Note: the PDK is modified. The flow below ran on ASAP7 with modified .lib files, in which the cells' delays, pin capacitances and power were randomly rescaled. The results are therefore not those of the original ASAP7. The other PDK files (.lef, .gds, wire RC) are unchanged.

<file path="config.mk">
export PLATFORM = asap7
export DESIGN_NAME = fx3_cmd_parser_flat
export DESIGN_NICKNAME = d
export VERILOG_FILES = /design/src/rtl/fx3_pkg.sv /design/src/rtl/fx3_cmd_parser_if.sv /design/src/rtl/ch_src_range_chk.sv /design/src/rtl/fx3_cmd_parser.sv /design/src/flat_wrapper.sv
export SDC_FILE = /design/constraint.sdc
export NUM_CORES = 1
export LEC_CHECK = 0
export BC_NLDM_LIB_FILES = /design/modified/asap7sc7p5t_AO_RVT_FF_nldm_211120.lib /design/modified/asap7sc7p5t_INVBUF_RVT_FF_nldm_220122.lib /design/modified/asap7sc7p5t_OA_RVT_FF_nldm_211120.lib /design/modified/asap7sc7p5t_SIMPLE_RVT_FF_nldm_211120.lib /design/modified/asap7sc7p5t_SEQ_RVT_FF_nldm_220123.lib
export BUFFER_PORTS_ARGS = -buffer_cell BUFx2_ASAP7_75t_R
export CORE_MARGIN = 1.5
export CORE_UTILIZATION = 60
export CORNER = BC
export CTS_BUF_LIST = BUFx8_ASAP7_75t_R
export DETAILED_ROUTE_END_ITERATION = 8
export GPL_TIMING_DRIVEN = 0
export PLACE_DENSITY_LB_ADDON = 0.25
export SYNTH_ARGS = -nofsm -noshare
export SYNTH_HDL_FRONTEND = slang
export SYNTH_SLANG_ARGS = --single-unit
</file>
<file path="constraint.sdc">
# times in ps, capacitances in fF
create_clock -name clk_pll -period 239 [get_ports clk_pll]
set_input_delay 23.9 -clock clk_pll [delete_from_list [all_inputs] [get_ports clk_pll]]
set_output_delay 23.9 -clock clk_pll [all_outputs]
set_load 2 [all_outputs]
</file>
<file path="src/rtl/fx3_pkg.sv">
// Shared definitions for the FX3 command-packet parser: packet layout,
// error codes, FSM states and configuration defaults.
package fx3_pkg;

    localparam logic [31:0] PKT_HEADER = 32'hCAFEB0BA;

    localparam logic [2:0] W_HDR    = 3'd0;
    localparam logic [2:0] W_PKTS   = 3'd1;
    localparam logic [2:0] W_SRC_LO = 3'd2;
    localparam logic [2:0] W_SRC_HI = 3'd3;
    localparam logic [2:0] W_LED    = 3'd4;
    localparam logic [2:0] W_CSUM   = 3'd5;

    localparam logic [63:0] CH_SRC_DEFAULT = {8{8'h08}};

    typedef enum logic [2:0] {
        ERR_NONE  = 3'd0,
        ERR_HDR   = 3'd1,
        ERR_SHORT = 3'd2,
        ERR_CSUM  = 3'd3,
        ERR_RANGE = 3'd4
    } err_t;

    typedef enum logic [2:0] {
        S_IDLE,
        S_BODY,
        S_CHECK,
        S_PEND,
        S_DRAIN
    } state_t;

    function automatic logic [15:0] sat_inc(input logic [15:0] v);
        return (v == 16'hFFFF) ? v : v + 16'd1;
    endfunction

endpackage

</file>
<file path="src/rtl/fx3_cmd_parser_if.sv">
// Read-word stream in, committed capture configuration and status out.
interface fx3_cmd_parser_if;
    logic        rd_valid;
    logic [31:0] rd_data;
    logic        cfg_hold;
    logic [31:0] packets_to_send;
    logic [63:0] ch_src;
    logic [3:0]  user_led;
    logic        cfg_update;
    logic [15:0] good_cnt;
    logic [15:0] bad_cnt;
    logic [2:0]  last_err;

    modport master (
        output rd_valid, rd_data, cfg_hold,
        input  packets_to_send, ch_src, user_led, cfg_update,
               good_cnt, bad_cnt, last_err
    );

    modport slave (
        input  rd_valid, rd_data, cfg_hold,
        output packets_to_send, ch_src, user_led, cfg_update,
               good_cnt, bad_cnt, last_err
    );
endinterface

</file>
<file path="src/rtl/ch_src_range_chk.sv">
// Flags a word whose four channel-source bytes contain any index above MAX_SRC.
module ch_src_range_chk #(
    parameter int MAX_SRC = 12
) (
    input  logic [31:0] word,
    output logic        any_out
);
    logic [3:0] byte_bad;

    generate
        for (genvar gi = 0; gi < 4; gi++) begin : g_byte
            assign byte_bad[gi] = word[gi*8 +: 8] > 8'(MAX_SRC);
        end
    endgenerate

    assign any_out = |byte_bad;
endmodule

</file>
<file path="src/rtl/fx3_cmd_parser.sv">
// Validates FX3 command packets and atomically commits the capture
// configuration, deferring the commit while a write burst holds it.
module fx3_cmd_parser #(
    parameter int          MAX_SRC = 12,
    parameter logic [31:0] HEADER  = fx3_pkg::PKT_HEADER
) (
    input  logic            clk_pll,
    input  logic            reset,
    fx3_cmd_parser_if.slave bus
);
    import fx3_pkg::*;

    state_t      state_reg;
    logic [2:0]  idx_reg;
    logic [31:0] csum_reg;
    logic        range_reg;
    logic [31:0] pkts_shadow_reg;
    logic [63:0] ch_src_shadow_reg;
    logic [3:0]  led_shadow_reg;
    logic [31:0] pkts_reg;
    logic [63:0] ch_src_reg;
    logic [3:0]  led_reg;
    logic        cfg_update_reg;
    logic [15:0] good_cnt_reg;
    logic [15:0] bad_cnt_reg;
    err_t        last_err_reg;
    logic        src_bad;

    // One checker serves both channel-map words; its result is only used for them.
    ch_src_range_chk #(.MAX_SRC(MAX_SRC)) u_range_chk (
        .word    (bus.rd_data),
        .any_out (src_bad)
    );

    always_ff @(posedge clk_pll) begin
        if (reset) begin
            state_reg         <= S_IDLE;
            idx_reg           <= W_HDR;
            csum_reg          <= '0;
            range_reg         <= 1'b0;
            pkts_shadow_reg   <= '0;
            ch_src_shadow_reg <= '0;
            led_shadow_reg    <= '0;
            pkts_reg          <= '0;
            ch_src_reg        <= CH_SRC_DEFAULT;
            led_reg           <= 4'b1111;
            cfg_update_reg    <= 1'b0;
            good_cnt_reg      <= '0;
            bad_cnt_reg       <= '0;
            last_err_reg      <= ERR_NONE;
        end else begin
            cfg_update_reg <= 1'b0;
            case (state_reg)
                S_IDLE: begin
                    if (bus.rd_valid) begin
                        if (bus.rd_data == HEADER) begin
                            csum_reg  <= '0;
                            range_reg <= 1'b0;
                            idx_reg   <= W_PKTS;
                            state_reg <= S_BODY;
                        end else begin
                            bad_cnt_reg  <= sat_inc(bad_cnt_reg);
                            last_err_reg <= ERR_HDR;
                            state_reg    <= S_DRAIN;
                        end
                    end
                end
                S_BODY: begin
                    if (bus.rd_valid) begin
                        csum_reg <= csum_reg ^ bus.rd_data;
                        case (idx_reg)
                            W_PKTS:   pkts_shadow_reg          <= bus.rd_data;
                            W_SRC_LO: ch_src_shadow_reg[31:0]  <= bus.rd_data;
                            W_SRC_HI: ch_src_shadow_reg[63:32] <= bus.rd_data;
                            default:  led_shadow_reg           <= bus.rd_data[3:0];
                        endcase
                        if ((idx_reg == W_SRC_LO || idx_reg == W_SRC_HI) && src_bad) begin
                            range_reg <= 1'b1;
                        end
                        if (idx_reg == W_LED) begin
                            state_reg <= S_CHECK;
                        end
                        idx_reg <= idx_reg + 3'd1;
                    end else begin
                        bad_cnt_reg  <= sat_inc(bad_cnt_reg);
                        last_err_reg <= ERR_SHORT;
                        state_reg    <= S_IDLE;
                    end
                end
                S_CHECK: begin
                    if (bus.rd_valid) begin
                        if (bus.rd_data != csum_reg) begin
                            bad_cnt_reg  <= sat_inc(bad_cnt_reg);
                            last_err_reg <= ERR_CSUM;
                            state_reg    <= S_DRAIN;
                        end else if (range_reg) begin
                            bad_cnt_reg  <= sat_inc(bad_cnt_reg);
                            last_err_reg <= ERR_RANGE;
                            state_reg    <= S_DRAIN;
                        end else begin
                            state_reg <= S_PEND;
                        end
                    end else begin
                        bad_cnt_reg  <= sat_inc(bad_cnt_reg);
                        last_err_reg <= ERR_SHORT;
                        state_reg    <= S_IDLE;
                    end
                end
                S_PEND: begin
                    // Incoming words are dropped here; the drain state absorbs the rest.
                    if (!bus.cfg_hold) begin
                        pkts_reg       <= pkts_shadow_reg;
                        ch_src_reg     <= ch_src_shadow_reg;
                        led_reg        <= ~led_shadow_reg;
                        cfg_update_reg <= 1'b1;
                        good_cnt_reg   <= sat_inc(good_cnt_reg);
                        state_reg      <= S_DRAIN;
                    end
                end
                S_DRAIN: begin
                    if (!bus.rd_valid) begin
                        state_reg <= S_IDLE;
                    end
                end
                default: state_reg <= S_IDLE;
            endcase
        end
    end

    assign bus.packets_to_send = pkts_reg;
    assign bus.ch_src          = ch_src_reg;
    assign bus.user_led        = led_reg;
    assign bus.cfg_update      = cfg_update_reg;
    assign bus.good_cnt        = good_cnt_reg;
    assign bus.bad_cnt         = bad_cnt_reg;
    assign bus.last_err        = last_err_reg;
endmodule

</file>
<file path="src/flat_wrapper.sv">
// flat-port wrapper written by rule: the top's interface ports become plain ports
module fx3_cmd_parser_flat import fx3_pkg::*;
#(
    parameter int          MAX_SRC = 12,
    parameter logic [31:0] HEADER  = fx3_pkg::PKT_HEADER
)
  (clk_pll, reset, bus_rd_valid, bus_rd_data, bus_cfg_hold, bus_packets_to_send, bus_ch_src, bus_user_led, bus_cfg_update, bus_good_cnt, bus_bad_cnt, bus_last_err);
  fx3_cmd_parser_if bus_i ();
  input  logic clk_pll;
  input  logic reset;
  input wire logic [$bits(bus_i.rd_valid)-1:0] bus_rd_valid;
  input wire logic [$bits(bus_i.rd_data)-1:0] bus_rd_data;
  input wire logic [$bits(bus_i.cfg_hold)-1:0] bus_cfg_hold;
  output wire logic [$bits(bus_i.packets_to_send)-1:0] bus_packets_to_send;
  output wire logic [$bits(bus_i.ch_src)-1:0] bus_ch_src;
  output wire logic [$bits(bus_i.user_led)-1:0] bus_user_led;
  output wire logic [$bits(bus_i.cfg_update)-1:0] bus_cfg_update;
  output wire logic [$bits(bus_i.good_cnt)-1:0] bus_good_cnt;
  output wire logic [$bits(bus_i.bad_cnt)-1:0] bus_bad_cnt;
  output wire logic [$bits(bus_i.last_err)-1:0] bus_last_err;
  assign bus_i.rd_valid = bus_rd_valid;
  assign bus_i.rd_data = bus_rd_data;
  assign bus_i.cfg_hold = bus_cfg_hold;
  assign bus_packets_to_send = bus_i.packets_to_send;
  assign bus_ch_src = bus_i.ch_src;
  assign bus_user_led = bus_i.user_led;
  assign bus_cfg_update = bus_i.cfg_update;
  assign bus_good_cnt = bus_i.good_cnt;
  assign bus_bad_cnt = bus_i.bad_cnt;
  assign bus_last_err = bus_i.last_err;
  fx3_cmd_parser #(.MAX_SRC(MAX_SRC), .HEADER(HEADER)) u_core (.clk_pll(clk_pll), .reset(reset), .bus(bus_i));
endmodule
</file>
<file path="asap7_excerpts/config.mk">
# From asap7/config.mk (excerpt)
# A value set with ?= is a default, which the design's own settings replace.
export DONT_USE_CELLS          = *x1p*_ASAP7* *xp*_ASAP7*
export DONT_USE_CELLS          += SDF* ICG*
export MIN_ROUTING_LAYER       ?= M2
export MIN_CLK_ROUTING_LAYER   ?= M4
export MAX_ROUTING_LAYER       ?= M7
</file>
<file path="asap7_excerpts/tech.lef">
# From asap7/lef/asap7_tech_1x_201209.lef (excerpt)
LAYER M2
  TYPE ROUTING ;
  DIRECTION HORIZONTAL ;
  WIDTH 0.018 ;
  PITCH 0.045 0.036 ;
END M2
LAYER M3
  TYPE ROUTING ;
  DIRECTION VERTICAL ;
  PITCH 0.036 ;
  WIDTH 0.018 ;
END M3
LAYER M4
  TYPE ROUTING ;
  DIRECTION HORIZONTAL ;
  PITCH 0.048 ;
  WIDTH 0.024 ;
END M4
LAYER M5
  TYPE ROUTING ;
  DIRECTION VERTICAL ;
  PITCH 0.048 ;
  WIDTH 0.024 ;
END M5
LAYER M6
  TYPE ROUTING ;
  DIRECTION HORIZONTAL ;
  PITCH 0.064 ;
  WIDTH 0.032 ;
END M6
LAYER M7
  TYPE ROUTING ;
  DIRECTION VERTICAL ;
  PITCH 0.064 ;
  WIDTH 0.032 ;
  TYPE ROUTING ;
  DIRECTION VERTICAL ;
END M7
# From asap7/lef/asap7sc7p5t_28_R_1x_220121a.lef (excerpt)
SITE asap7sc7p5t
  CLASS CORE ;
  SIZE 0.054 BY 0.270 ;
END asap7sc7p5t
</file>
<file path="asap7_excerpts/setRC.tcl">
# From asap7/setRC.tcl (excerpt)
# kohm/um and fF/um, for estimates until the routed wires are extracted.
set_layer_rc -layer M2 -resistance 4.62311E-02 -capacitance 1.84542E-01
set_layer_rc -layer M3 -resistance 3.63251E-02 -capacitance 1.53955E-01
set_layer_rc -layer M4 -resistance 2.03083E-02 -capacitance 1.89434E-01
set_layer_rc -layer M5 -resistance 1.93005E-02 -capacitance 1.71593E-01
set_layer_rc -layer M6 -resistance 1.18619E-02 -capacitance 1.76146E-01
set_layer_rc -layer M7 -resistance 1.25311E-02 -capacitance 1.47030E-01
set_wire_rc -signal -resistance 3.23151E-02 -capacitance 1.73323E-01
set_wire_rc -clock -resistance 5.13971E-02 -capacitance 1.44549E-01
</file>
<file path="asap7_excerpts/modified/cells.lib">
/* modified .lib (not the original values) */
/* An excerpt, not the whole library; the values are the modified ones that the flow read. Cells:
   for some kinds of gate, the type with the most total area after synthesis of the first run. Some
   cells of the worst setup path after layout of the first run are included. Delay tables are given
   for some arcs of that path, cut to the rows and columns near its slews and loads. Of an arc's
   conditions, only those that set its delay on the path are kept. The other tables are samples, cut
   to their first index points. Units and nominal conditions, the same in each file, are given once.
   Other cells, attributes and tables are omitted. */
/* /design/modified/asap7sc7p5t_AO_RVT_FF_nldm_211120.lib (modified) */
library (asap7sc7p5t_AO_RVT_FF_nldm_211120) {
  delay_model : table_lookup;
  capacitive_load_unit (1,ff);
  leakage_power_unit : "1pW";
  time_unit : "1ps";
  voltage_unit : "1V";
  nom_voltage : 0.77;
  lu_table_template (delay_template_7x7_x1) {
    variable_1 : input_net_transition;
    variable_2 : total_output_net_capacitance;
  }
  cell (AOI21x1_ASAP7_75t_R) {
    area : 0.11664;
    leakage_power () {
      value : 47.6676;
    }
    pin (Y) {
      direction : output;
      function : "(!A1 * !B) + (!A2 * !B)";
      max_capacitance : 23.04;
      timing () {
        related_pin : "A1";
        timing_sense : negative_unate;
        timing_type : combinational;
        cell_rise (delay_template_7x7_x1) {
          index_1 ("5, 10, 20");
          index_2 ("0.36, 0.72, 1.44");
          values ( \
            "3.87929, 4.55284, 5.83619", \
            "4.49043, 5.23921, 6.54479", \
            "5.32656, 6.18875, 7.72805" \
          );
        }
      }
    }
    pin (A1) {
      direction : input;
      capacitance : 1.07862;
    }
    pin (A2) {
      direction : input;
      capacitance : 0.9481;
    }
    pin (B) {
      direction : input;
      capacitance : 1.08021;
    }
  }
}
/* /design/modified/asap7sc7p5t_INVBUF_RVT_FF_nldm_220122.lib (modified) */
library (asap7sc7p5t_INVBUF_RVT_FF_nldm_211120) {
  lu_table_template (delay_template_7x7_x1) {
    variable_1 : input_net_transition;
    variable_2 : total_output_net_capacitance;
  }
  cell (BUFx12f_ASAP7_75t_R) {
    area : 0.26244;
    pin (Y) {
      direction : output;
      function : "A";
      max_capacitance : 368.64;
      timing () {
        related_pin : "A";
        timing_sense : positive_unate;
        timing_type : combinational;
        cell_rise (delay_template_7x7_x1) {
          index_1 ("10, 20, 40");
          index_2 ("5.76, 11.52, 23.04");
          values ( \
            "10.765, 12.2678, 14.8696", \
            "12.7804, 14.3006, 16.9134", \
            "15.5425, 17.0879, 19.7448" \
          );
        }
      }
    }
    pin (A) {
      direction : input;
      capacitance : 2.39361;
    }
  }
  cell (BUFx2_ASAP7_75t_R) {
    area : 0.0729;
    leakage_power () {
      value : 65.2339;
    }
    pin (Y) {
      direction : output;
      function : "A";
      max_capacitance : 92.16;
    }
    pin (A) {
      direction : input;
      capacitance : 0.530879;
    }
  }
  cell (INVx1_ASAP7_75t_R) {
    area : 0.04374;
    leakage_power () {
      value : 19.2436;
    }
    pin (Y) {
      direction : output;
      function : "!A";
      max_capacitance : 46.08;
      timing () {
        related_pin : "A";
        timing_sense : negative_unate;
        timing_type : combinational;
        cell_rise (delay_template_7x7_x1) {
          index_1 ("5, 10");
          index_2 ("0.72, 1.44");
          values ( \
            "3.4492, 4.76071", \
            "4.43076, 5.87751" \
          );
        }
      }
    }
    pin (A) {
      direction : input;
      capacitance : 0.690553;
    }
  }
}
/* /design/modified/asap7sc7p5t_OA_RVT_FF_nldm_211120.lib (modified) */
library (asap7sc7p5t_OA_RVT_FF_nldm_211120) {
  lu_table_template (delay_template_7x7_x1) {
    variable_1 : input_net_transition;
    variable_2 : total_output_net_capacitance;
  }
  power_lut_template (power_template_7x7_x1) {
    variable_1 : input_transition_time;
    variable_2 : total_output_net_capacitance;
  }
  cell (OA211x2_ASAP7_75t_R) {
    area : 0.11664;
    leakage_power () {
      value : 91.1921;
    }
    pin (Y) {
      direction : output;
      function : "(A1 * B * C) + (A2 * B * C)";
      max_capacitance : 92.16;
      timing () {
        related_pin : "B";
        timing_sense : positive_unate;
        timing_type : combinational;
        when : "(A1 * A2 * C)";
        cell_fall (delay_template_7x7_x1) {
          index_1 ("5, 10, 20, 40");
          index_2 ("1.44, 2.88");
          values ( \
            "29.6622, 33.0018", \
            "31.4992, 34.8349", \
            "35.1274, 38.4678", \
            "43.2011, 46.5041" \
          );
        }
      }
      internal_power () {
        related_pin : "C";
        when : "(!A1 * A2 * B)";
        rise_power (power_template_7x7_x1) {
          index_1 ("5, 10, 20");
          index_2 ("1.44, 2.88, 5.76");
          values ( \
            "0.316851, 0.325134, 0.337883", \
            "0.313913, 0.321915, 0.334774", \
            "0.310266, 0.317027, 0.32097" \
          );
        }
      }
    }
    pin (A1) {
      direction : input;
      capacitance : 0.503284;
    }
    pin (A2) {
      direction : input;
      capacitance : 0.53049;
    }
    pin (B) {
      direction : input;
      capacitance : 0.406426;
    }
    pin (C) {
      direction : input;
      capacitance : 0.415953;
    }
  }
}
/* /design/modified/asap7sc7p5t_SIMPLE_RVT_FF_nldm_211120.lib (modified) */
library (asap7sc7p5t_SIMPLE_RVT_FF_nldm_250407) {
  lu_table_template (delay_template_7x7) {
    variable_1 : input_net_transition;
    variable_2 : total_output_net_capacitance;
  }
  power_lut_template (power_template_7x7) {
    variable_1 : input_transition_time;
    variable_2 : total_output_net_capacitance;
  }
  cell (AND3x1_ASAP7_75t_R) {
    area : 0.08748;
    cell_leakage_power : 43.848;
    leakage_power () {
      value : 43.848;
    }
    pin (Y) {
      direction : output;
      function : "(A * B * C)";
      max_capacitance : 46.08;
      timing () {
        related_pin : "A";
        timing_sense : positive_unate;
        timing_type : combinational;
        cell_rise (delay_template_7x7) {
          index_1 ("5, 10, 20");
          index_2 ("0.72, 1.44");
          values ( \
            "11.3844, 13.2347", \
            "12.292, 14.132", \
            "14.0911, 15.9407" \
          );
        }
      }
    }
    pin (A) {
      direction : input;
      capacitance : 0.712121;
    }
    pin (B) {
      direction : input;
      capacitance : 0.667567;
    }
    pin (C) {
      direction : input;
      capacitance : 0.703505;
    }
  }
  cell (NAND2x1_ASAP7_75t_R) {
    area : 0.08748;
    cell_leakage_power : 64.9903;
    leakage_power () {
      value : 64.9903;
    }
    pin (Y) {
      direction : output;
      function : "(!A) + (!B)";
      max_capacitance : 46.08;
      internal_power () {
        related_pin : "B";
        rise_power (power_template_7x7) {
          index_1 ("5, 10, 20");
          index_2 ("0.72, 1.44");
          values ( \
            "0.3082, 0.336963", \
            "0.281097, 0.306051", \
            "0.271515, 0.286444" \
          );
        }
      }
    }
    pin (A) {
      direction : input;
      capacitance : 0.852394;
    }
    pin (B) {
      direction : input;
      capacitance : 0.853634;
    }
  }
  cell (NAND2x2_ASAP7_75t_R) {
    area : 0.1458;
    pin (Y) {
      direction : output;
      function : "(!A) + (!B)";
      max_capacitance : 92.16;
      timing () {
        related_pin : "A";
        timing_sense : negative_unate;
        timing_type : combinational;
        cell_rise (delay_template_7x7) {
          index_1 ("20, 40");
          index_2 ("5.76, 11.52");
          values ( \
            "14.8259, 20.9469", \
            "19.6428, 26.4784" \
          );
        }
      }
    }
    pin (A) {
      direction : input;
      capacitance : 1.65828;
    }
    pin (B) {
      direction : input;
      capacitance : 1.75519;
    }
  }
  cell (NOR2x1_ASAP7_75t_R) {
    area : 0.08748;
    cell_leakage_power : 31.1936;
    leakage_power () {
      value : 31.1936;
    }
    pin (Y) {
      direction : output;
      function : "(!A * !B)";
      max_capacitance : 46.08;
      timing () {
        related_pin : "A";
        timing_sense : negative_unate;
        timing_type : combinational;
        cell_rise (delay_template_7x7) {
          index_1 ("5, 10, 20");
          index_2 ("0.72, 1.44");
          values ( \
            "7.89409, 10.0919", \
            "9.31204, 11.58", \
            "11.1388, 13.8429" \
          );
        }
      }
    }
    pin (A) {
      direction : input;
      capacitance : 0.871552;
    }
    pin (B) {
      direction : input;
      capacitance : 0.883352;
    }
  }
  cell (OR4x1_ASAP7_75t_R) {
    area : 0.10206;
    cell_leakage_power : 66.2414;
    leakage_power () {
      value : 66.2414;
    }
    pin (Y) {
      direction : output;
      function : "(A) + (B) + (C) + (D)";
      max_capacitance : 46.08;
      timing () {
        related_pin : "A";
        timing_sense : positive_unate;
        timing_type : combinational;
        cell_fall (delay_template_7x7) {
          index_1 ("5, 10");
          index_2 ("0.72, 1.44");
          values ( \
            "17.5768, 19.9055", \
            "18.4268, 20.7586" \
          );
        }
      }
    }
    pin (A) {
      direction : input;
      capacitance : 0.538683;
    }
    pin (B) {
      direction : input;
      capacitance : 0.503189;
    }
    pin (C) {
      direction : input;
      capacitance : 0.502114;
    }
    pin (D) {
      direction : input;
      capacitance : 0.516963;
    }
  }
  cell (XNOR2x1_ASAP7_75t_R) {
    area : 0.17496;
    cell_leakage_power : 174.01;
    leakage_power () {
      value : 174.01;
    }
    pin (Y) {
      direction : output;
      function : "(A * B) + (!A * !B)";
      max_capacitance : 46.08;
    }
    pin (A) {
      direction : input;
      capacitance : 1.84934;
    }
    pin (B) {
      direction : input;
      capacitance : 1.86916;
    }
  }
  cell (XNOR2x2_ASAP7_75t_R) {
    area : 0.16038;
    pin (Y) {
      direction : output;
      function : "(A * B) + (!A * !B)";
      max_capacitance : 92.16;
      timing () {
        related_pin : "B";
        timing_sense : negative_unate;
        timing_type : combinational;
        when : "!A";
        cell_fall (delay_template_7x7) {
          index_1 ("10, 20");
          index_2 ("1.44, 2.88, 5.76");
          values ( \
            "27.5633, 30.3342, 34.8821", \
            "29.6073, 32.3796, 36.9378" \
          );
        }
      }
    }
    pin (A) {
      direction : input;
      capacitance : 1.19046;
    }
    pin (B) {
      direction : input;
      capacitance : 1.11577;
    }
  }
}
/* /design/modified/asap7sc7p5t_SEQ_RVT_FF_nldm_220123.lib (modified) */
library (asap7sc7p5t_SEQ_RVT_FF_nldm_220123) {
  lu_table_template (delay_template_7x7) {
    variable_1 : input_net_transition;
    variable_2 : total_output_net_capacitance;
  }
  power_lut_template (passive_power_template_7x1) {
    variable_1 : input_transition_time;
  }
  cell (DFFHQNx1_ASAP7_75t_R) {
    area : 0.2916;
    leakage_power () {
      value : 88.9118;
    }
    pin (QN) {
      direction : output;
      function : "IQN";
      max_capacitance : 46.08;
      timing () {
        related_pin : "CLK";
        timing_sense : non_unate;
        timing_type : rising_edge;
        cell_rise (delay_template_7x7) {
          index_1 ("5, 10");
          index_2 ("2.88, 5.76");
          values ( \
            "29.3477, 35.6382", \
            "30.4098, 36.7144" \
          );
        }
      }
    }
    pin (CLK) {
      direction : input;
      capacitance : 0.495909;
      internal_power () {
        when : "(!D * !QN)";
        fall_power (passive_power_template_7x1) {
          index_1 ("5, 10");
          values ( \
            "0.992716, 0.984703" \
          );
        }
      }
    }
    pin (D) {
      direction : input;
      capacitance : 0.590282;
    }
    ff (IQN,IQNN) {
      clocked_on : "CLK";
      next_state : "!D";
    }
  }
}
</file>
The following results are with the modified .lib, not the original.
* Word-level counts from Yosys, hierarchy flattened
Cells that the tools add are included.
Storage, ports and cells: bits in read-only memories 0, bits in registers 275, word-level logic and storage cells 107, bits in latches 0, memories kept 0, output and inout port bits 136, memory bits (writable) 0, bits of input ports 36
Operators by class: muxes and demuxes 39, equality and inequality tests 22, multiply operators 0, bitwise logic cells 6, shift operators 0, order comparisons 4, div/mod/pow operators 0, reduce and logical (&&, ||, !) cells 18, add/sub/neg operators 3
Operators by type and width (number):
- 16-bit 2-to-1 mux | 7
- 32-bit 2-to-1 mux | 3
- 32-bit case mux with 2 select lines | 1
- 3-bit 2-to-1 mux | 18
- 16-bit case mux with 3 select lines | 1
- 16-bit by 1-bit adder with 16-bit output (second input constant) | 2
- 16-bit equality test (second input constant) | 2
- 32-bit equality test (second input constant) | 1
- 8-bit by 4-bit greater-than comparator with 1-bit output (second input constant) | 4
- 32-bit != test | 1
- 32-bit bitwise XOR | 1
- 3-bit case mux with 5 select lines | 1
- 3-bit AND reduction | 5
- 3-bit by 2-bit equality test with 1-bit output (second input constant) | 4
- 2-bit != test (second input constant) | 6
- 5-bit AND reduction | 2
- 3-bit case mux with 3 select lines | 1
- 4-bit AND reduction | 2
- 3-bit by 1-bit equality test with 1-bit output (second input constant) | 2
- 3-bit equality test (second input constant) | 2
- 3-bit case mux with 2 select lines | 1
- 1-bit 2-to-1 mux | 5
- 2-bit by 1-bit != test with 1-bit output (second input constant) | 2
- 4-bit by 2-bit != test with 1-bit output (second input constant) | 1
- other kinds (14) | 17

* Depth between registers and ports, before layout
Gate-level depths: netlist of the first run.
depth in word-level cells 6, mapped depth 9, mapped depth without buffers 7

* Hierarchy
A second synthesis of the first run with hierarchy kept.
Second synthesis, totals: cells, all modules 1355, area total of the unflattened synthesis 178.707 um^2
Modules (own cells, without submodules):
- fx3_cmd_parser | cells an instance 1345, instances 1, seq. area each 80.190 um^2, area each 177.614 um^2
- ch_src_range_chk | cells an instance 10, instances 1, seq. area each 0.000 um^2, area each 1.094 um^2

* Least setup slack after synthesis of the first run
Ideal clock, no wire load.
kind reg2reg, start register u_core.csum_reg[9], end register u_core.bad_cnt_reg[14] (netlist: u_core.bus.bad_cnt[14]), cell stages (with the launch flop) 9, setup time 7.6 ps, setup slack 34.1 ps, path buffers 1, required time 231.4 ps, arrival time 197.3 ps, period minus slack after synthesis 204.9 ps, path through DFFHQNx1 -> XNOR2x2 -> OR4x1 -> OR4x1 -> OR5x2 -> NAND2x2 -> BUFx12f -> OAI21x1 -> OA211x2
On the way: longest elaborated chain between the ends 4, elaborated cells between the ends (all ways) 6, those cells by class eq/ne: 2; mux: 3; reduce/logical: 1
Ends and longest elaborated chain:
- from (decl) | RTL line fx3_cmd_parser.sv:15 | logic [31:0] csum_reg;
- from (signal assigned) | RTL line fx3_cmd_parser.sv:70 | csum_reg <= csum_reg ^ bus.rd_data;
- 32-bit != test * | RTL line fx3_cmd_parser.sv:92 | if (bus.rd_data != csum_reg) begin
- 16-bit 2-to-1 mux | RTL line fx3_cmd_parser.sv:92
- 16-bit 2-to-1 mux | RTL line fx3_cmd_parser.sv:91 | if (bus.rd_valid) begin
- 16-bit case mux with 3 select lines | RTL line fx3_cmd_parser.sv:53 | case (state_reg)
- to (signal assigned) | RTL line fx3_cmd_parser.sv:62 | bad_cnt_reg <= sat_inc(bad_cnt_reg);
- to (signal assigned) | RTL line fx3_cmd_parser.sv:93 | bad_cnt_reg <= sat_inc(bad_cnt_reg);
- to (signal assigned) | RTL line fx3_cmd_parser.sv:97 | bad_cnt_reg <= sat_inc(bad_cnt_reg);
- to (decl) | RTL line fx3_cmd_parser.sv:25 | logic [15:0] bad_cnt_reg;
Every way passes the cells marked *; elsewhere a longest branch is shown, timed or not. A chain may end at the register's enable or synchronous reset.

* Final worst setup path of the first run
start register u_core.csum_reg[9], end register u_core.bad_cnt_reg[7] (netlist: u_core.bus.bad_cnt[7])
The elaborated chain is that of the path after synthesis.

* Cells and area after synthesis of the first run, for the excerpt's cell types
Cells by type:
- DFFHQNx1 | number 275, total area 80.190 um^2
- OA211x2 | number 205, total area 23.911 um^2
- NAND2x1 | number 226, total area 19.770 um^2
- INVx1 | number 162, total area 7.086 um^2
- BUFx2 | number 92, total area 6.707 um^2
- AND3x1 | number 54, total area 4.724 um^2
- AOI21x1 | number 39, total area 4.549 um^2
- XNOR2x1 | number 23, total area 4.024 um^2
- OR4x1 | number 33, total area 3.368 um^2
- XNOR2x2 | number 14, total area 2.245 um^2
- NOR2x1 | number 5, total area 0.437 um^2
- BUFx12f | number 1, total area 0.262 um^2
- NAND2x2 | number 1, total area 0.146 um^2
- other types (19) | number 195, total area 19.596 um^2
- all cells | number 1325, total area 177.016 um^2

* Worst setup path after layout of the first run, arc by arc
With extracted wires. A load is pins plus wire; the timer also models wire resistance, so a delay can differ from the table's value at that load.
Start of the path: kind reg2reg, launch clock arrival 51.2 ps
Arc by arc:
- DFFHQNx1 | arc CLK -> QN, edge in and out rise -> rise, input wire delay 0.0 ps, slew at the input 9.4 ps, output load 3.30 fF, arc delay 31.1 ps
- XNOR2x2 | arc B -> Y, edge in and out rise -> fall, input wire delay 0.4 ps, slew at the input 19.9 ps, output load 0.62 fF, arc delay 28.0 ps
- OR4x1 | arc A -> Y, edge in and out fall -> fall, input wire delay 0.0 ps, slew at the input 7.0 ps, output load 1.14 fF, arc delay 19.2 ps
- OR4x1 | arc B -> Y, edge in and out fall -> fall, input wire delay 0.2 ps, slew at the input 9.8 ps, output load 3.71 fF, arc delay 27.6 ps
- OR5x2 | arc C -> Y, edge in and out fall -> fall, input wire delay 0.7 ps, slew at the input 21.3 ps, output load 5.25 fF, arc delay 38.8 ps
- NAND2x2 | arc A -> Y, edge in and out fall -> rise, input wire delay 0.5 ps, slew at the input 20.5 ps, output load 6.82 fF, arc delay 15.9 ps
- BUFx12f | arc A -> Y, edge in and out rise -> rise, input wire delay 0.6 ps, slew at the input 22.2 ps, output load 11.03 fF, arc delay 13.8 ps
- OAI21x1 | arc A1 -> Y, edge in and out rise -> fall, input wire delay 1.8 ps, slew at the input 10.5 ps, output load 0.72 fF, arc delay 7.6 ps
- OA211x2 | arc B -> Y, edge in and out fall -> fall, input wire delay 0.1 ps, slew at the input 12.5 ps, output load 0.87 fF, arc delay 31.1 ps
End of the path: arrival time 268.7 ps, required time 285.4 ps, setup slack 16.7 ps

The following results are with the modified .lib, not the original.
==> flow_metrics.tcl, run 1 <==
set metrics [dict create \
    yosysMostFrequentCell "DFFHQNx1" \
    tns_ps 0 \
    rsz0062_at_grt "false" \
    cts.sink_count 275 \
    slew_headroom_pct 86.61 \
    timing.critical_path.required_ps 285 \
    worst_setup_path_end_kind "register" \
    via_per_inst 7.653 \
    ys_seq_area_share_pct 45.30 \
    drtPass1Iterations 6 \
    drive_gt1_share_pct 41.06 \
    synth.distinct_cells 32 \
    whs_ps 3.022 \
    fin_crit_sh_pct 93.02 \
    slew_violations 0 \
    drc 0 \
    netlist_instances 1325 \
    clk_latency_ps 52 \
    num_vias 12780 \
    pin_count 172 \
    dr_wl_m4_um 484 \
    finalCoreUtilization_pct 68.75 \
    dp_cells 1606 \
    synth_area_per_cell_sq_um 0.1336 \
    coreArea_sq_um 291.2 \
    cp_slowest_cell "OR5x2" \
    finalWorstSetupSlack_ps 16.67 \
    start_kind "register" \
    grt_busiest_layer "M2" \
    die_y_um 20.18 \
    antenna-diode-count 0 \
    cp.arrival_ps 269 \
    hold_viol 0 \
    path_class "register to register" \
    layout.nets 1557 \
    yosys.area.top_type "DFFHQNx1" \
    gp_congestion 0.5765 \
    start_util_pct 60.79 \
    instances_no_fill 1670 \
    wl_m2_mm 1.419 \
    crit_path_max_fanout 10 \
    worst_pin_slew_ps 42.86 \
    cts-root-buf "BUFx8" \
    final_antenna_net_count 0 \
    route.m3.wl_mm 2.004 \
    die-area_sq_um 407.1 \
    cpPeakStageDelay_ps 39 \
    cts_max_level 1 \
    clock_tree.buffer_depth 3 \
    rows 63 \
    cts_tree "done" \
    drv_cap 0 \
    wl_mm 4.039 \
    fin_skew_ps 3.828 \
    grt_pass1_vias 11460 \
    ir_drop_v 0.007921 \
    cts_resized 0 \
    synth.area.top_cells "DFFHQNx1 (45%), OA211x2 (14%), NAND2x1 (11%), INVx1 (4.0%), BUFx2 (3.8%)" \
    pre_cts_ws_ps 5.601 \
    syn-cell-area_sq_um 177.0 \
    grt_max_degree 17 \
    cts_hold_buffers 6 \
    synth_nets 1361 \
    overflow 0 \
    wire_per_inst_um 2.419 \
    path_cells "XNOR2x2 -> OR4x1 -> OR4x1 -> OR5x2 -> NAND2x2 -> BUFx12f -> OAI21x1 -> OA211x2" \
    buffer_ports.inserted 155 \
    grt_use_m4_pct 2.707 \
    grt_pass1_wl_mm 6.092 \
    cts_buffers 31 \
    synth-seq-cells 275 \
    fmax_mhz 4498 \
    drt_iter0_markers 331 \
    synth_flop_cell "DFFHQNx1" \
    area_delta_synth_final_pct 13.09 \
    grt_usage_pct 11.53 \
    use_m3_pct 24.59 \
    synthTopCellsByCount "DFFHQNx1 (275), NAND2x1 (226), OA211x2 (205)" \
    min_period_ps 222.3 \
    dp.final_hpwl_mm 2.903 \
    synthArstFlopShare_pct 0 \
    setup_viol 0 \
    grt_util_m2_pct 26.21 \
    postCtsSetupBuffers 0 \
    status "finished clean" \
    yosysWarnings 1 \
    p_per_area_mw_per_mm2 23060 \
    die_x_um 20.18 \
    cellLeakagePower_uw 0.1035 \
    netlist.area_leader.share_pct 45.30 \
    clkTransAtPathRegs_ps 10 \
    hold_class "input port to register" \
    cpMostUsedCell "OR4x1" \
]
==> cells in the final DEF (no fill, tap or decap) <==
master and instances:
BUFx6f 5, XNOR2x1 23, INVx3 2, OR3x1 23, NAND2x2 1, AND4x1 8
AND3x1 54, OR5x2 1, BUFx2 255, NAND3x1 1, OR2x2 35, BUFx12f 1
OAI21x1 12, OA31x2 1, DFFHQNx1 275, XOR2x2 1, NOR2x1 5, INVx5 1
INVx1 173, AOI21x1 39, OR5x1 9, BUFx8 38, AOI211x1 3, BUFx3 3
XNOR2x2 14, AND3x2 1, NOR3x1 2, OA211x2 205, AO21x1 23, INVx2 4
NAND2x1 226, BUFx4f 3, OA21x2 45, AND2x2 18, OR4x1 33, AND5x1 1
==> stage by stage <==
step | cell area (sq um) | total power [uW]
after floorplan | 177.0 | 3355
after CTS | 200.0 | 4610
after detailed placement | 192.0 | 3497
after global placement | 192.0 | 3490
after global routing | 200.2 | 4700
final | 200.2 | 4615
==> layer usage <==
layer	up-vias	part of all wire [%]
M1	4818	-
M2	6865	35
M5	0	3.2
M3	955	50
M6	0	0
M4	143	12
M7	-	0
==> cell type report <==
type | instances | area [sq um]
repair buffers | 163 | 11.88
inverters | 162 | 7.086
clock buffers | 38 | 6.648
multi-input cells | 784 | 81.43
fillers | 1498 | 90.99
flip-flops and latches | 275 | 80.19
plain buffers | 104 | 8.311
well taps | 126 | 3.674
clock inverters | 18 | 0.9623
==> where the power goes <==
group / leakage [uW] / internal (uW) / total [uW] / switching, uW
logic: 0.0724 / 370 / 811 / 441
registers: 0.0265 / 2570 / 2630 / 58.5
clock network: 0.00463 / 568 / 1170 / 605
==> logic make-up after synthesis <==
logic type	Yosys count	synth area share, %
xor+xnor	38	3.632
simple gates	418	21.35
buf+inv	266	8.698
compound gates	328	21.02
flops	275	45.30
==> final timing paths <==
| kind | from | endpoint | slack, ps | cells past startpoint |
|---|---|---|---|---|
| hold / removal | bus_rd_data[5] | u_core.pkts_shadow_reg[5] | 3 | 2 |
| setup / recovery | u_core.csum_reg[9] | u_core.bus.bad_cnt[7] | 17 | 8 |
| hold reg to reg | u_core.bus.good_cnt[15] | u_core.bus.good_cnt[15] | 26 | 1 |
| setup reg to reg | u_core.csum_reg[9] | u_core.bus.bad_cnt[7] | 17 | 8 |
==> critical path, delay by kind of cell (launching register included) <==
kind	cells	cell delay, ps
and+or+nand+nor	4	101
AOI/OAI and AO/OA	2	39
DFF	1	31
xor gates and xnor gates	1	28
buffers and inverters	1	14
(Power assumes the default switching activity.)
==> run 2: changes to the inputs <==
- CORE_UTILIZATION: 60 -> 54
- clock period: 239 -> 180 ps (I/O delays scaled with it)
The following results are with the modified .lib, not the original.
==> flow_metrics.tcl, run 2 (synthesis results as in run 1) <==
set metrics [dict create \
    clock_tree.buffer_depth 3 \
    r2r_cells 8 \
    grt_pass1_vias 11420 \
    slew_headroom_pct 86.94 \
    crit_path_max_fanout 6 \
    drv_cap 0 \
    drtPass1Iterations 4 \
    dp.final_hpwl_mm 3.001 \
    path_class "register to register" \
    hold_path_depth 4 \
    finalCoreUtilization_pct 63.40 \
    rsz0062_at_grt "true" \
    grt_max_degree 13 \
    layout_common_cells "DFFHQNx1 (275), BUFx2 (240), NAND2x1 (226), OA211x2 (205), INVx1 (167)" \
    violations "setup timing" \
    wl_m2_mm 1.530 \
    drc 0 \
    whs_ps 3.192 \
    clk_latency_ps 49 \
    setup_viol 18 \
    min_period_ps 204.8 \
    pwr-share-clk_pct 25.5 \
    combPwrFrac_pct 18.8 \
    start_kind "register" \
    cts_max_level 2 \
    tns_ps -311.5 \
    cts_tree "done" \
    fmax_mhz 4884 \
    finalWorstSetupSlack_ps -24.76 \
    grt_pass1_wl_mm 6.323 \
    instances_no_fill 1705 \
    cellLeakagePower_uw 0.1083 \
    dp_cells 1612 \
    antenna-diode-count 0 \
    timing.critical_path.required_ps 224 \
    cpPeakStageDelay_ps 32 \
    cell_internal_pwr_uw 4786 \
    cts-root-buf "BUFx8" \
    crit_family "simple AND/OR/NAND/NOR gates" \
    hold_class "input port to register" \
    drive_gt1_share_pct 42.66 \
    via_per_inst 7.605 \
    wire_per_inst_um 2.465 \
    grt_usage_pct 10.95 \
    finalInstanceArea_sq_um 204.4 \
    die-area_sq_um 445.4 \
    hold_viol 0 \
    crit_buf_inv 1 \
    path_cells "XNOR2x1 -> OR4x1 -> OR5x1 -> OR5x2 -> NAND2x2 -> BUFx12f -> OAI21x1 -> OA211x2" \
    die_y_um 21.11 \
    wl_mm 4.203 \
    rows 66 \
    gp_congestion 0.5908 \
    cp.depth 8 \
    die_x_um 21.11 \
    pin_count 172 \
    power_switching_share_pct 23.56 \
    cts.sink_count 275 \
    cts_buffers 34 \
    fin_crit_sh_pct 113.8 \
    dr_wl_m4_um 466 \
    slew_violations 0 \
    cp.arrival_ps 249 \
    area_delta_synth_final_pct 15.45 \
    final_common_cell "DFFHQNx1" \
    cp_slowest_cell "OA211x2" \
    worst_setup_path_end_kind "register" \
    buffer_ports.inserted 155 \
    pwr-share-seq_pct 55.7 \
    layout.nets 1592 \
    start_util_pct 54.91 \
    final_antenna_net_count 0 \
    worst_pin_slew_ps 41.78 \
    place_area_sq_um 192.2 \
    drt_iter0_markers 368 \
    p_switching_uw 1475 \
    p_per_area_mw_per_mm2 30640 \
    clkTransAtPathRegs_ps 9 \
    fin_skew_ps 2.930 \
    ir_drop_v 0.007458 \
    num_vias 12970 \
    status "finished with violations" \
    overflow 0 \
    dr.max_layer_used "M5" \
    route.m3.wl_mm 2.064 \
    coreArea_sq_um 322.4 \
]
## run 2: layout make-up
type / instances / area, sq um
Multi-Input combinational cell: 784 / 81.50
Tap cell: 132 / 3.849
Buffer: 104 / 9.098
Fill cell: 1712 / 118.0
Clock inverter: 12 / 0.6415
Timing Repair Buffer: 195 / 14.78
Inverter: 162 / 7.130
Sequential cell: 275 / 80.19
Clock buffer: 41 / 7.173
## run 2: timing repair
item | CTS | global route
setup buffers | 18 | 10
endpoints found under the hold margin | 30 | 1
setup endpoints to repair | 152 | 116
resized for setup | 23 | 14
gates cloned | 0 | 1
hold buffers | 10 | 1
pin swaps | 5 | 13
## run 2: worst min-delay path: stages
cell and delay, ps:
BUFx2 8, BUFx2 11, BUFx2 12, AO21x1 8
## run 2: per-layer routing
layer	global-route usage (%)	up-vias
M4	2.738	157
M6	0	0
M7	0	-
M1	-	4883
M3	22.64	913
M5	2.451	0
M2	25.29	7013
## run 2: power by group through the flow
| stage | Clock, uW | Combinational (uW) | Sequential, uW |
|---|---|---|---|
| floorplan | 0 | 887 | 3570 |
| global route | 1670 | 1220 | 3490 |
| detailed placement | 0 | 1070 | 3580 |
| finish | 1600 | 1180 | 3490 |
| global placement | 0 | 1060 | 3580 |
| CTS | 1600 | 1120 | 3490 |
## run 2: path summary, 6_finish.rpt
kind,slack (ps),endpoint,start
worst max-delay path,-25,u_core.bus.bad_cnt[6],u_core.csum_reg[21]
worst min-delay path,3,u_core.bus.user_led[3],reset
worst min register to register,26,u_core.bus.good_cnt[15],u_core.bus.good_cnt[15]
worst max register to register,-25,u_core.bus.bad_cnt[6],u_core.csum_reg[21]
## run 2: per-stage QoR
step	setup WS, ps	power (uW)
6_report	-24.76	6261
5_1_grt	-27.72	6386
4_1_cts	-22.39	6208
3_5_place_dp	-43.42	4649
3_3_place_gp	-42.96	4642
2_1_floorplan	-21.23	4460
==> run 3: changes to the inputs <==
- TNS_END_PERCENT: unset -> 50
The following results are with the modified .lib, not the original.
==> flow_metrics.tcl, run 3 (synthesis results as in run 1) <==
set metrics [dict create \
    pwr-share-seq_pct 55.2 \
    path_cells "XNOR2x2 -> OR4x1 -> OR4x1 -> OR5x2 -> NAND2x2 -> BUFx12f -> OAI21x1 -> OA211x2" \
    violations "setup timing" \
    report.power.total_uw 6326 \
    start_util_pct 54.91 \
    cp_slowest_cell "OR5x2" \
    timing.critical_path.required_ps 225 \
    setup_viol 18 \
    ir_drop_v 0.008218 \
    combPwrFrac_pct 18.7 \
    clk_latency_ps 48 \
    start_kind "register" \
    drt_iter0_markers 309 \
    cell_internal_pwr_uw 4816 \
    cts.sink_count 275 \
    pin_count 172 \
    grt_pass1_wl_mm 6.324 \
    layout.nets 1589 \
    drtPass1Iterations 4 \
    rsz0062_at_grt "true" \
    status "finished with violations" \
    crit_path_max_fanout 7 \
    p_switching_uw 1510 \
    fin_crit_sh_pct 113.1 \
    hold_viol 0 \
    dr_wl_m4_um 469 \
    antenna-diode-count 0 \
    clkTransAtPathRegs_ps 10 \
    die_x_um 21.11 \
    via_per_inst 7.485 \
    overflow 0 \
    gp_congestion 0.5873 \
    reg2reg_to "u_core.bus.bad_cnt[7]" \
    slew_violations 0 \
    slew_headroom_pct 86.65 \
    dr.max_layer_used "M5" \
    coreArea_sq_um 322.4 \
    nFillCells 1675 \
    num_vias 12800 \
    fmax_mhz 4914 \
    drc 0 \
    p_per_area_mw_per_mm2 30920 \
    power_switching_share_pct 23.87 \
    cp-endpoint "u_core.bus.bad_cnt[7]" \
    grt_max_degree 12 \
    pwr-share-clk_pct 26.1 \
    cpMostUsedCell "OR4x1" \
    layout_common_cells "DFFHQNx1 (273), BUFx2 (240), NAND2x1 (226), OA211x2 (205), INVx1 (173)" \
    grt_usage_pct 10.93 \
    worst_setup_path_end_kind "register" \
    fin_skew_ps 3.158 \
    drv_cap 0 \
    drive_gt1_share_pct 42.59 \
    cpPeakStageDelay_ps 34 \
    cts_tree "done" \
    wl_m2_mm 1.553 \
    clock_tree.buffer_depth 3 \
    worstReg2RegStart "u_core.csum_reg[9]" \
    area_delta_synth_final_pct 15.57 \
    path_class "register to register" \
    die_y_um 21.11 \
    final_antenna_net_count 0 \
    die-area_sq_um 445.4 \
    pre_cts_ws_ps -43.33 \
    final_common_cell "DFFHQNx1" \
    min_period_ps 203.5 \
    cp.arrival_ps 248 \
    rows 66 \
    route.m3.wl_mm 1.999 \
    cp-startpoint "u_core.csum_reg[9]" \
    wire_per_inst_um 2.446 \
    r2r_cells 8 \
    cts_buffers 34 \
    cts-root-buf "BUFx8" \
    r2r_slack_ps -23 \
    wl_mm 4.183 \
    hold_class "input port to register" \
    finalWorstSetupSlack_ps -23.49 \
    cts_max_level 2 \
    dp.final_hpwl_mm 2.993 \
    buffer_ports.inserted 155 \
    worst_pin_slew_ps 42.72 \
    grt_pass1_vias 11500 \
    cellLeakagePower_uw 0.1079 \
]
==> run 3: cell types whose count changed in the layout (fill, tap and decap cells not counted), moves of 2 or more <==
cell      change
DFFHQNx2      +2
DFFHQNx1      -2
INVx1         +6
BUFx4f        -2
==> run 3: final cells by class <==
| class | count | area, sq um | share of cell area, % |
|---|---|---|---|
| Clock inverter | 19 | 0.9623 | 0.4704 |
| Clock buffer | 42 | 7.348 | 3.592 |
| Inverter | 162 | 7.144 | 3.492 |
| Sequential cell | 275 | 80.22 | 39.21 |
| Buffer | 104 | 8.981 | 4.390 |
| Multi-Input combinational cell | 784 | 81.60 | 39.89 |
| Tap cell | 132 | 3.849 | 1.882 |
| Timing Repair Buffer | 192 | 14.46 | 7.070 |
==> run 3: worst min path at each step <==
| stage | cells after the start | slack, ps | endpoint | from |
|---|---|---|---|---|
| 2_1_floorplan | 1 | 19 | u_core.bus.user_led[3] | reset |
| 3_3_place_gp | 1 | 26 | u_core.bus.good_cnt[15] | u_core.bus.good_cnt[15] |
| 3_5_place_dp | 1 | 26 | u_core.bus.good_cnt[15] | u_core.bus.good_cnt[15] |
| 4_1_cts | 4 | 1 | u_core.bus.user_led[3] | reset |
| 5_1_grt | 2 | 2 | u_core.pkts_shadow_reg[10] | bus_rd_data[10] |
| 6_report | 4 | 3 | u_core.bus.user_led[3] | reset |
==> run 3: through the flow <==
step / setup TNS (ps) / cell area, sq um / std cells / hold slack [ps] / util, %
after global placement: -2625 / 192.2 / 1612 / 25.50 / 59.61
after CTS: -307.3 / 203.8 / 1705 / 1.251 / 63.22
after floorplan: -263.2 / 177.0 / 1325 / 18.75 / -
final: -320.1 / 204.6 / 1710 / 2.505 / 63.46
after global routing: -364.7 / 204.6 / 1710 / 2.133 / 63.46
after detailed placement: -2844 / 192.2 / 1612 / 26.00 / 59.61
==> run 3: per-layer routing <==
layer	global-route usage, %	vias to the layer above
M2	25.34	6910
M1	-	4886
M5	2.779	0
M4	3.166	179
M7	0	-
M6	0	0
M3	21.94	825
==> run 3: timing repair <==
item	in CTS	in global routing
hold buffers	11	0
pin swaps	5	14
hold endpoints to repair	35	0
endpoints found under the setup margin	218	101
resized for setup	30	13
gates cloned	0	1
setup buffers	21	4
==> run 3: worst max-delay path: cells and delay by family, from the launching register on <==
kind	cells	cell delay, ps
AND/OR/NAND/NOR	4	89
AO/OA/AOI/OAI	2	39
flip-flops	1	28
XOR/XNOR	1	27
buffers and inverters	1	13
==> run 3: power groups by stage <==
stage	Clock (uW)	Sequential (uW)	Combinational [uW]
6_report	1650	3490	1180
4_1_cts	1650	3490	1150
2_1_floorplan	0	3570	884
5_1_grt	1730	3490	1230
3_5_place_dp	0	3580	1070
3_3_place_gp	0	3580	1060
